File: src/rtl/long_fifo_chain_if.sv
// long_fifo_chain_if: write/read handshake and status bundle of the chained FIFO.
interface long_fifo_chain_if #(
    parameter int DSIZE = 8,
    parameter int CW    = 7
);
    logic [DSIZE-1:0] din;
    logic [DSIZE-1:0] dout;
    logic             wr_en;
    logic             rd_en;
    logic             full;
    logic             empty;
    logic             almost_full;
    logic             almost_empty;
    logic [CW-1:0]    count;
    logic             ready;
    logic             overflow;
    logic             underflow;
    modport master (
        output din, wr_en, rd_en,
        input  dout, full, empty, almost_full, almost_empty, count, ready, overflow, underflow
    );
    modport slave (
        input  din, wr_en, rd_en,
        output dout, full, empty, almost_full, almost_empty, count, ready, overflow, underflow
    );
endinterface

File: src/rtl/long_fifo_chain.sv
// long_fifo_chain: deep FWFT FIFO made of SEG_NUM chained circular segments;
// the last segment owns the registered output word, so chain latency is SEG_NUM.
module long_fifo_chain #(
    parameter int DSIZE     = 8,
    parameter int SEG_DEPTH = 16,
    parameter int SEG_NUM   = 4,
    parameter int AF_LEVEL  = SEG_DEPTH * SEG_NUM - 4,
    parameter int AE_LEVEL  = 4,
    parameter int GUARD_CYC = 8
) (
    input logic              clk,
    input logic              rst_n,
    long_fifo_chain_if.slave bus
);
    localparam int CAP = SEG_DEPTH * SEG_NUM;
    localparam int AW  = $clog2(SEG_DEPTH);
    localparam int CW  = $clog2(CAP + 1);
    localparam int GW  = $clog2(GUARD_CYC + 2);

    logic [SEG_NUM-1:0]            push, pop, full_s, empty_s;
    logic [SEG_NUM-1:0][DSIZE-1:0] head;
    logic [DSIZE-1:0]              dout_q, dout_d;
    logic                          ov_q, ov_d;
    logic [CW-1:0]                 cnt_q, cnt_d;
    logic                          ovf_q, ovf_d, udf_q, udf_d;
    logic [GW-1:0]                 g_q, g_d;
    logic                          ready, wr_ok, rd_ok;

    assign ready = g_q == GW'(GUARD_CYC);
    assign wr_ok = ready && bus.wr_en && !full_s[0];
    assign rd_ok = ready && bus.rd_en && ov_q;

    for (genvar k = 0; k < SEG_NUM; k++) begin : g_seg
        logic [DSIZE-1:0] mem_q [SEG_DEPTH];
        logic [AW-1:0]    wp_q, rp_q;
        logic [AW:0]      sc_q;
        logic [DSIZE-1:0] wd;
        assign wd         = (k == 0) ? bus.din : head[(k == 0) ? 0 : k - 1];
        assign push[k]    = (k == 0) ? wr_ok : pop[(k == 0) ? 0 : k - 1];
        assign empty_s[k] = sc_q == '0;
        assign head[k]    = mem_q[rp_q];
        // the output word still occupies a slot of the last segment
        assign full_s[k]  = (sc_q + (AW+1)'((k == SEG_NUM - 1) && ov_q)) == (AW+1)'(SEG_DEPTH);
        assign pop[k]     = (k == SEG_NUM - 1) ? (!empty_s[k] && (!ov_q || rd_ok))
                                               : (!empty_s[k] && !full_s[(k == SEG_NUM - 1) ? k : k + 1]);
        always_ff @(posedge clk) begin
            if (push[k]) mem_q[wp_q] <= wd;
        end
        always_ff @(posedge clk or negedge rst_n) begin
            if (!rst_n) begin
                wp_q <= '0;
                rp_q <= '0;
                sc_q <= '0;
            end else begin
                wp_q <= wp_q + AW'(push[k]);
                rp_q <= rp_q + AW'(pop[k]);
                sc_q <= sc_q + (AW+1)'(push[k]) - (AW+1)'(pop[k]);
            end
        end
    end

    always_comb begin
        dout_d = pop[SEG_NUM-1] ? head[SEG_NUM-1] : dout_q;
        ov_d   = pop[SEG_NUM-1] || (ov_q && !rd_ok);
        cnt_d  = cnt_q + CW'(wr_ok) - CW'(rd_ok);
        ovf_d  = ovf_q || (ready && bus.wr_en && full_s[0]);
        udf_d  = udf_q || (ready && bus.rd_en && !ov_q);
        g_d    = ready ? g_q : g_q + GW'(1);
    end

    always_ff @(posedge clk or negedge rst_n) begin
        if (!rst_n) begin
            dout_q <= '0;
            ov_q   <= 1'b0;
            cnt_q  <= '0;
            ovf_q  <= 1'b0;
            udf_q  <= 1'b0;
            g_q    <= '0;
        end else begin
            dout_q <= dout_d;
            ov_q   <= ov_d;
            cnt_q  <= cnt_d;
            ovf_q  <= ovf_d;
            udf_q  <= udf_d;
            g_q    <= g_d;
        end
    end

    assign bus.dout         = dout_q;
    assign bus.full         = full_s[0] || !ready;
    assign bus.empty        = !ov_q || !ready;
    assign bus.almost_full  = cnt_q >= CW'(AF_LEVEL);
    assign bus.almost_empty = cnt_q <= CW'(AE_LEVEL);
    assign bus.count        = cnt_q;
    assign bus.ready        = ready;
    assign bus.overflow     = ovf_q;
    assign bus.underflow    = udf_q;
endmodule

File: src/flat_wrapper.sv
// flat-port wrapper written by rule: the top's interface ports become plain ports
module long_fifo_chain_flat 
#(
    parameter int DSIZE     = 8,
    parameter int SEG_DEPTH = 16,
    parameter int SEG_NUM   = 4,
    parameter int AF_LEVEL  = SEG_DEPTH * SEG_NUM - 4,
    parameter int AE_LEVEL  = 4,
    parameter int GUARD_CYC = 8
)
  (clk, rst_n, bus_din, bus_wr_en, bus_rd_en, bus_dout, bus_full, bus_empty, bus_almost_full, bus_almost_empty, bus_count, bus_ready, bus_overflow, bus_underflow);
  long_fifo_chain_if #(.DSIZE(DSIZE), .CW(7)) bus_i ();
  input logic clk;
  input logic rst_n;
  input wire logic [$bits(bus_i.din)-1:0] bus_din;
  input wire logic [$bits(bus_i.wr_en)-1:0] bus_wr_en;
  input wire logic [$bits(bus_i.rd_en)-1:0] bus_rd_en;
  output wire logic [$bits(bus_i.dout)-1:0] bus_dout;
  output wire logic [$bits(bus_i.full)-1:0] bus_full;
  output wire logic [$bits(bus_i.empty)-1:0] bus_empty;
  output wire logic [$bits(bus_i.almost_full)-1:0] bus_almost_full;
  output wire logic [$bits(bus_i.almost_empty)-1:0] bus_almost_empty;
  output wire logic [$bits(bus_i.count)-1:0] bus_count;
  output wire logic [$bits(bus_i.ready)-1:0] bus_ready;
  output wire logic [$bits(bus_i.overflow)-1:0] bus_overflow;
  output wire logic [$bits(bus_i.underflow)-1:0] bus_underflow;
  assign bus_i.din = bus_din;
  assign bus_i.wr_en = bus_wr_en;
  assign bus_i.rd_en = bus_rd_en;
  assign bus_dout = bus_i.dout;
  assign bus_full = bus_i.full;
  assign bus_empty = bus_i.empty;
  assign bus_almost_full = bus_i.almost_full;
  assign bus_almost_empty = bus_i.almost_empty;
  assign bus_count = bus_i.count;
  assign bus_ready = bus_i.ready;
  assign bus_overflow = bus_i.overflow;
  assign bus_underflow = bus_i.underflow;
  long_fifo_chain #(.DSIZE(DSIZE), .SEG_DEPTH(SEG_DEPTH), .SEG_NUM(SEG_NUM), .AF_LEVEL(AF_LEVEL), .AE_LEVEL(AE_LEVEL), .GUARD_CYC(GUARD_CYC)) u_core (.clk(clk), .rst_n(rst_n), .bus(bus_i));
endmodule
File: config.mk
export PLATFORM = asap7
export DESIGN_NAME = long_fifo_chain_flat
export DESIGN_NICKNAME = d
export VERILOG_FILES = /design/src/rtl/long_fifo_chain_if.sv /design/src/rtl/long_fifo_chain.sv /design/src/flat_wrapper.sv
export SDC_FILE = /design/constraint.sdc
export NUM_CORES = 1
export LEC_CHECK = 0
export BUFFER_PORTS_ARGS = -buffer_cell BUFx3_ASAP7_75t_R
export CAP_MARGIN = 20
export CORE_AREA = 1.5 1.5 42 42.2
export CORNER = BC
export DETAILED_ROUTE_END_ITERATION = 6
export DIE_AREA = 0 0 43.5 43.7
export GPL_ROUTABILITY_DRIVEN = 0
export GPL_TIMING_DRIVEN = 0
export PLACE_DENSITY = 0.46
export SLEW_MARGIN = 30
export SYNTH_ARGS = -nofsm -noshare
export SYNTH_HDL_FRONTEND = slang
export SYNTH_SLANG_ARGS = --single-unit
File: constraint.sdc
# times in ps, capacitances in fF
create_clock -name clk -period 369 [get_ports clk]
set_input_delay 73.8 -clock clk [delete_from_list [all_inputs] [get_ports clk]]
set_output_delay 73.8 -clock clk [all_outputs]
set_load 10 [all_outputs]
==> results of run 1 <==
[worst paths after layout]
| kind | slack (ps) | endpoint | cells after the start | startpoint |
|---|---|---|---|---|
| worst max-delay path | 29 | u_core.g_seg[2].sc_q[4] | 11 | u_core.g_seg[3].sc_q[1] |
| worst min register to register | 38 | u_core.bus.overflow | 1 | u_core.bus.overflow |
| worst max register to register | 29 | u_core.g_seg[2].sc_q[4] | 11 | u_core.g_seg[3].sc_q[1] |
| worst min-delay path | 14 | u_core.g_seg[2].rp_q[3] | 2 | rst_n |
| min in group clk | 17 | u_core.g_seg[0].mem_q[15][1] | 2 | bus_din[1] |
| max in group asynchronous | 263 | u_core.g_seg[3].sc_q[2] | 4 | rst_n |
[state kept, by name, summed over array words and instances (netlist names)]
name and flops:
u_core.g_seg.mem_q 512, u_core.g_seg.sc_q 20, u_core.g_seg.rp_q 16, u_core.g_seg.wp_q 16
u_core.bus.dout 8, u_core.bus.count 7, u_core.g_q 4, u_core.bus.overflow 1
u_core.bus.underflow 1, u_core.ov_q 1
[cell type report]
class	count	area [um^2]	area share, %
multi-input cells	1958	196.2	44.50
flip-flops and latches	586	177.4	40.23
plain buffers	260	22.86	5.186
clock buffers	48	13.11	2.973
inverters	262	11.50	2.609
well taps	376	10.96	2.487
repair buffers	36	3.601	0.8169
tie cells	74	3.237	0.7342
clock inverters	15	2.070	0.4696
[power groups by stage]
| stage | clock network [mW] | logic [mW] | registers, mW |
|---|---|---|---|
| floorplan | 0 | 6.47 | 5.16 |
| global placement | 0 | 7.73 | 5.25 |
| detailed placement | 0 | 7.73 | 5.24 |
| CTS | 2.03 | 7.75 | 5.16 |
| global route | 2.09 | 8.06 | 5.22 |
| finish | 1.99 | 7.71 | 5.16 |
[layer usage]
metal / routed length (um) / up-vias / global-route usage [%]
M1: - / 10420 / -
M2: 4928 / 15850 / 16.93
M3: 4926 / 831 / 12.58
M4: 494 / 90 / 0.9246
M5: 135 / 2 / 0.8598
M6: 0 / 0 / 0
M7: 0 / - / 0
[synth_stat cells (2+ instances only)]
master | instances | area share [%]
NAND2x1 | 698 | 15
OA21x2 | 515 | 13
DFFHQNx1 | 512 | 37
INVx1 | 259 | 2.8
OA211x2 | 207 | 5.9
BUFx2 | 146 | 2.6
AO21x1 | 118 | 2.5
AND2x2 | 94 | 2.0
BUFx3 | 86 | 1.8
DFFASRHQNx1 | 74 | 6.9
XNOR2x2 | 52 | 2.0
OA33x2 | 46 | 1.6
OR3x1 | 34 | 0.73
OR4x1 | 33 | 0.83
OR2x2 | 30 | 0.64
NOR2x1 | 25 | 0.54
AO22x1 | 24 | 0.77
BUFx6f | 19 | 0.68
OR5x1 | 19 | 0.54
AND3x1 | 13 | 0.28
AND4x1 | 7 | 0.18
AND5x1 | 7 | 0.20
BUFx12f | 6 | 0.39
OAI21x1 | 6 | 0.17
XOR2x2 | 6 | 0.24
FAx1 | 5 | 0.25
AOI21x1 | 3 | 0.086
BUFx4f | 3 | 0.086
INVx2 | 3 | 0.043
NAND2x2 | 3 | 0.11
AO32x1 | 2 | 0.057
NAND3x2 | 2 | 0.14
NOR2x2 | 2 | 0.071
[cells by family (layout without fill, tap and decap cells)]
family | Yosys count | in the layout
XOR/XNOR | 58 | 58
AO/OA/AOI/OAI | 922 | 922
buffers and inverters | 522 | 621
flip-flops | 586 | 586
AND/OR/NAND/NOR | 973 | 973
adder cells (fa/ha/maj) | 5 | 5
other | 1 | 74
[what timing repair did]
item,CTS,global route
hold buffers,1,0
resized for setup,0,0
hold endpoints to repair,20,0
==> results.cfg, run 1 <==
[synthesis]
synthAdderAreaFrac_pct = 0.2502
synth-seq-cells = 586
syn_area_per_cell_um2 = 0.1330
ys.warnings.count = 1
synthFlopType = DFFHQNx1
synth_compound_area_share_pct = 24.09
synth_cells = 3067
ys_types = 41
yosys.area_share.simple_pct = 21.47
synth_comb_area_leader = compound AO/OA/AOI/OAI gates
synth-seq-area-share_pct = 43.48
synth_area_um2 = 407.9
async_flop_share_pct = 12.63
yosys.area_share.xor_xnor_pct = 2.280

[layout]
final_cell_area_um2 = 440.9
final_cell_mix = 698 x NAND2x1, 515 x OA21x2, 512 x DFFHQNx1, 259 x INVx1, 207 x OA211x2
area_delta_synth_final_pct = 8.074
fill_cells = 7334
final_core_util_pct = 26.91
nets = 3230
stdcell_count = 3615
final_common_cell = NAND2x1
layout-drive-gt1-share_pct = 40.91
n_antenna_cell = 0

[global_route]
gr-usage-all-layers_pct = 6.444
grt_pass1_vias = 23660
grt_max_degree = 34
grt_overflow = 0
grt_pass1_wl_mm = 15.14

[sta]
fmax_mhz = 2937
worstMarginPinSlew_ps = 86.11
report.final.hold_viol_count = 0
setup_tns_ps = 0
skew_ps = 8.979
worst_slack_ps = 28.51
fin_crit_sh_pct = 92.27
drv_slew = 0
hold_ws_ps = 13.67
setup_viol = 0
fin_crit_ps = 340.5
relSlewSlack_pct = 73.09
rsz0062_at_grt = no

[critical_path]
cp_top_family = simple AND/OR/NAND/NOR gates
worstSetupPathType = reg -> reg
crit_path_max_fanout = 10
worstPathRequired_ps = 427
worstPathArrival_ps = 399
slowest_stage = DFFASRHQNx1
cp-start-kind = flop
crit_chain = AND2x2 -> AND5x1 -> OR3x1 -> BUFx3 -> BUFx3 -> XNOR2x2 -> NOR2x1 -> FAx1 -> AND4x1 -> AO21x1 -> XNOR2x2
cp-end-kind = flop
path_buf_inv = 2
max_stage_delay_ps = 59

[cts]
postCtsSetupRepairBufs = 0
htreeDepth = 2
cts_sinks = 586
tritoncts = done
clk_pin_slew_ps = 16
numCtsBuffers = 35
clockBufferDepth = 3
insertion_delay_ps = 78
cts_root_buffer = BUFx8

[power_and_ir_drop]
clock_power_share_pct = 13.4
power_mw = 14.86
power.density_nw_per_um2 = 33700
p_int_mw = 9.171
leakagePower_nw = 282.7
netSwitchingPower_mw = 5.686
seqPwrFrac_pct = 34.7
max-vdd-ir-drop_uv = 6847
p_sw_share_pct = 38.27
pwr-share-comb_pct = 51.9

[run]
max_cap_viol_count = 0

[routing]
vias = 27190
antenna_left = 0
drc = 0
avgViaCountPerCell = 7.521
detailedRoute.firstIterationViolations = 643
first_pass_iters = 4
wirelength_mm = 10.49
wl_per_cell_um = 2.901

[placed_design]
place_worst_setup_slack_ps = 30.52
dp_cells = 3551
placed_cell_area_um2 = 425.6
dpl.hpwl_mm = 7.417
io_buffers = 33

[floorplan]
core_area_um2 = 1638
die_w_um = 43.50
initial_utilization_pct = 24.90
die_y_um = 43.70
io_pins = 34
fp-row-count = 150
fp.dieArea_um2 = 1901

[hold_path]
min_path_type = in -> async

[run_status]
status = complete, no violations
Power figures use the tool's default switching activity.
==> run 2: changes to the inputs <==
--- a/config.mk
+++ b/config.mk
@@ -13,7 +13,9 @@
 export DIE_AREA = 0 0 43.5 43.7
 export GPL_ROUTABILITY_DRIVEN = 0
 export GPL_TIMING_DRIVEN = 0
+export MAX_ROUTING_LAYER = M5
 export PLACE_DENSITY = 0.46
+export RECOVER_POWER = 25
 export SLEW_MARGIN = 30
 export SYNTH_ARGS = -nofsm -noshare
 export SYNTH_HDL_FRONTEND = slang
==> results.cfg, run 2 (same netlist as run 1, synthesis figures left out) <==
[routing]
vias = 27020
wirelength_mm = 10.48
drc = 0
avgViaCountPerCell = 7.474
wl_per_cell_um = 2.899
detailedRoute.firstIterationViolations = 618
antenna_left = 0
first_pass_iters = 4

[floorplan]
die_w_um = 43.50
fp-row-count = 150
core_area_um2 = 1638
die_y_um = 43.70
io_pins = 34
fp.dieArea_um2 = 1901
initial_utilization_pct = 24.90

[cts]
numCtsBuffers = 35
clockBufferDepth = 3
cts_root_buffer = BUFx8
insertion_delay_ps = 78
clk_pin_slew_ps = 14
htreeDepth = 2
cts_sinks = 586
tritoncts = done

[critical_path]
worstSetupPathType = reg -> reg
cp-start-kind = flop
reg2reg_from = u_core.g_seg[3].sc_q[1]
crit_start = u_core.g_seg[3].sc_q[1]
worstPathRequired_ps = 428
crit_path_max_fanout = 10
worstPathArrival_ps = 405
cp-end-kind = flop

[sta]
fin_crit_sh_pct = 93.71
setup_viol = 0
fin_crit_ps = 345.8
worstMarginPinSlew_ps = 126.8
drv_slew = 0
worst_slack_ps = 23.20
relSlewSlack_pct = 60.37
skew_ps = 8.941
report.final.hold_viol_count = 0
fmax_mhz = 2892
rsz0062_at_grt = no
setup_tns_ps = 0

[global_route]
grt_pass1_vias = 23660
grt_overflow = 0
gr-usage-all-layers_pct = 8.380
grt_pass1_wl_mm = 15.14
grt_max_degree = 34

[layout]
reg.largest.list = u_core.g_seg.mem_q: 512 flops, u_core.g_seg.sc_q: 20 flops
final_common_cell = NAND2x1
n_antenna_cell = 0
final_core_util_pct = 26.82
regMostFlops = u_core.g_seg.mem_q
largest_register_ffs = 512
final_cell_mix = 698 x NAND2x1, 515 x OA21x2, 512 x DFFHQNx1, 259 x INVx1, 207 x OA211x2
nets = 3230
layout-drive-gt1-share_pct = 40.78
area_delta_synth_final_pct = 7.681

[placed_design]
dpl.hpwl_mm = 7.417
io_buffers = 33
place_worst_setup_slack_ps = 30.43

[power_and_ir_drop]
power.density_nw_per_um2 = 33790
max-vdd-ir-drop_uv = 6885
leakagePower_nw = 279.9

[hold_path]
worst_hold_startpoint = bus_din[7]
min_path_type = in -> reg

[run]
max_cap_viol_count = 0

[run_status]
status = complete, no violations
[run 2: final cells by class]
| class | count | area [um^2] |
|---|---|---|
| buffer | 260 | 22.13 |
| clock buffer | 48 | 13.11 |
| clock inverter | 15 | 2.070 |
| fill | 7351 | 1199 |
| inverter | 262 | 11.50 |
| multi-input combinational | 1958 | 196.0 |
| sequential | 586 | 177.4 |
| tap | 376 | 10.96 |
| tie | 74 | 3.237 |
| timing repair buffer | 36 | 2.945 |
[run 2: layer usage]
layer  global-route usage (%)  up-vias  wire length, um
M1                          -    10420                -
M2                      17.02    15730             5025
M3                      12.54      776             4921
M4                     0.8429       95              396
M5                     0.8868        0              139
M6                          -        0                0
M7                          -        -                0
[run 2: where the power goes]
| part | leakage (nW) | switching [mW] | internal, mW |
|---|---|---|---|
| Sequential | 79.4 | 0.804 | 4.35 |
| Combinational | 186 | 3.93 | 3.77 |
| Clock | 14.4 | 0.961 | 1.03 |
| Total | 280 | 5.69 | 9.15 |
[run 2: metrics by stage]
step | cell area (um^2) | instances | power [mW] | hold slack (ps)
2_1_floorplan | 411.1 | 3140 | 11.63 | 35.93
3_3_place_gp | 425.0 | 3549 | 12.98 | 37.84
3_5_place_dp | 425.6 | 3551 | 12.97 | 37.99
4_1_cts | 440.9 | 3615 | 14.94 | 5.725
5_1_grt | 439.3 | 3615 | 15.35 | 9.055
6_report | 439.3 | 3615 | 14.84 | 17.53
[run 2: final timing paths]
path / slack (ps) / cells after the start / endpoint
setup / recovery: 23 / 11 / u_core.g_seg[2].sc_q[4]
hold reg to reg: 38 / 1 / u_core.bus.overflow
max in group asynchronous: 199 / 4 / u_core.bus.count[5]
setup reg to reg: 23 / 11 / u_core.g_seg[2].sc_q[4]
min in group asynchronous: 18 / 2 / u_core.g_seg[2].rp_q[0]
hold / removal: 18 / 2 / u_core.g_seg[0].mem_q[4][7]
[run 2: timing repair]
| item | 4_1_cts | 5_1_grt |
|---|---|---|
| endpoints found under the hold margin | 21 | 0 |
| hold buffers | 1 | 0 |
| setup buffers | 0 | 0 |
| gates resized for setup | 0 | 0 |
[run 2: critical path: stages, from the launching register on]
cell         delay, ps
DFFASRHQNx1         59
AND2x2              25
AND5x1              31
OR3x1               18
BUFx2               27
BUFx3               30
XNOR2x2             27
NOR2x1              12
FAx1                32
AND4x1              29
AO21x1              13
XNOR2x2             21
==> run 3: changes to the inputs <==
--- a/config.mk
+++ b/config.mk
@@ -15,7 +15,6 @@
 export GPL_TIMING_DRIVEN = 0
 export MAX_ROUTING_LAYER = M5
 export PLACE_DENSITY = 0.46
-export RECOVER_POWER = 25
 export SLEW_MARGIN = 30
 export SYNTH_ARGS = -nofsm -noshare
 export SYNTH_HDL_FRONTEND = slang
==> results.cfg, run 3 (same netlist as run 1, synthesis figures left out) <==
[layout]
final_core_util_pct = 26.91
final_cell_mix = 698 x NAND2x1, 515 x OA21x2, 512 x DFFHQNx1, 259 x INVx1, 207 x OA211x2
regMostFlops = u_core.g_seg.mem_q
reg.largest.list = u_core.g_seg.mem_q: 512 flops, u_core.g_seg.sc_q: 20 flops
final_common_cell = NAND2x1
area_delta_synth_final_pct = 8.074
n_antenna_cell = 0
nets = 3230
final_cell_area_um2 = 440.9
layout-drive-gt1-share_pct = 40.91
largest_register_ffs = 512

[cts]
insertion_delay_ps = 79
tritoncts = done
cts_root_buffer = BUFx8
clk_pin_slew_ps = 16
numCtsBuffers = 35
htreeDepth = 2
clockBufferDepth = 3
cts_sinks = 586

[critical_path]
worstSetupPathType = reg -> reg
cp-end-kind = flop
crit_path_max_fanout = 10
worstPathArrival_ps = 399
cp-start-kind = flop
worstPathRequired_ps = 427

[floorplan]
fp.dieArea_um2 = 1901
initial_utilization_pct = 24.90
fp-row-count = 150
die_y_um = 43.70
core_area_um2 = 1638
io_pins = 34
die_w_um = 43.50

[placed_design]
dpl.hpwl_mm = 7.417
placed_cell_area_um2 = 425.6
io_buffers = 33

[power_and_ir_drop]
seqPwrFrac_pct = 34.7
clock_power_share_pct = 13.4
p_sw_share_pct = 38.31
p_int_mw = 9.171
max-vdd-ir-drop_uv = 6902
pwr-share-comb_pct = 51.9
power_mw = 14.87
power.density_nw_per_um2 = 33720
netSwitchingPower_mw = 5.694
leakagePower_nw = 282.7

[routing]
drt-m2-wl_mm = 5.004
route.m3.wl_mm = 4.911
detailedRoute.firstIterationViolations = 599
wirelength_mm = 10.49
first_pass_iters = 4
antenna_left = 0
drc = 0
wl_per_cell_um = 2.900
avgViaCountPerCell = 7.484
wl_m4_um = 425
vias = 27060

[global_route]
grt_overflow = 0
grt_pass1_vias = 23660
grt_max_degree = 34
grt_pass1_wl_mm = 15.14
gr-usage-all-layers_pct = 8.380

[run]
max_cap_viol_count = 0

[sta]
relSlewSlack_pct = 73.44
setup_tns_ps = 0
hold_ws_ps = 13.51
drv_slew = 0
fin_crit_sh_pct = 92.41
fmax_mhz = 2933
skew_ps = 9.836
report.final.hold_viol_count = 0
setup_viol = 0
rsz0062_at_grt = no
fin_crit_ps = 341.0
worstMarginPinSlew_ps = 85.00

[hold_path]
min_path_type = in -> async

[run_status]
status = complete, no violations
## run 3: cell types whose count changed in the layout (fill, tap and decap cells not counted), moves of 2 or more
| cell | change |
|---|---|
| BUFx2 | -27 |
| BUFx16f | +2 |
| BUFx3 | +18 |
| BUFx6f | +6 |
## run 3: per-layer routing
metal  GRT usage (%)  up-vias  part of all wire (%)
M1                 -    10420                     -
M2             17.02    15680                    48
M3             12.54      850                    47
M4            0.8429      108                   4.1
M5            0.8868        0                   1.4
M6                 -        0                     0
M7                 -        -                     0
## run 3: final cells by class
class	count	area (um^2)
multi-input cells	1958	196.2
inverters	262	11.50
repair buffers	36	3.601
clock buffers	48	13.11
fillers	7334	1197
clock inverters	15	2.070
plain buffers	260	22.86
flip-flops and latches	586	177.4
tie cells	74	3.237
well taps	376	10.96
## run 3: final timing paths
kind,from,to,slack (ps),cells after the start
hold / removal,rst_n,u_core.g_seg[2].rp_q[0],14,2
setup / recovery,u_core.g_seg[3].sc_q[1],u_core.g_seg[2].sc_q[4],28,11
hold reg to reg,u_core.bus.overflow,u_core.bus.overflow,38,1
max in group asynchronous,rst_n,u_core.bus.count[5],263,4
setup reg to reg,u_core.g_seg[3].sc_q[1],u_core.g_seg[2].sc_q[4],28,11
min in group clk,bus_din[1],u_core.g_seg[0].mem_q[15][1],17,2
## run 3: metrics by stage
step | worst slack [ps] | std cells
4_1_cts | 25.98 | 3615
6_report | 28.00 | 3615
5_1_grt | 18.59 | 3615
2_1_floorplan | 61.60 | 3140
3_3_place_gp | 31.86 | 3549
3_5_place_dp | 30.43 | 3551
## run 3: worst max-delay path, stage by stage, from the launching register on
cell and delay [ps]:
DFFASRHQNx1 59, AND2x2 26, AND5x1 31, OR3x1 18, BUFx3 23, BUFx3 28, XNOR2x2 27, NOR2x1 12
FAx1 32, AND4x1 29, AO21x1 13, XNOR2x2 21
## run 3: timing repair
action                    4_1_cts  5_1_grt
hold endpoints to repair       21        0
gates resized for setup         0        0
hold buffers                    1        0
setup buffers                   0        0
## run 3: power by group through the flow
stage | combinational [mW] | clock [mW] | sequential [mW]
final | 7.71 | 1.99 | 5.16
after global routing | 8.06 | 2.09 | 5.22
after CTS | 7.75 | 2.03 | 5.16
after detailed placement | 7.73 | 0 | 5.24
after global placement | 7.73 | 0 | 5.25
after floorplan | 6.47 | 0 | 5.16
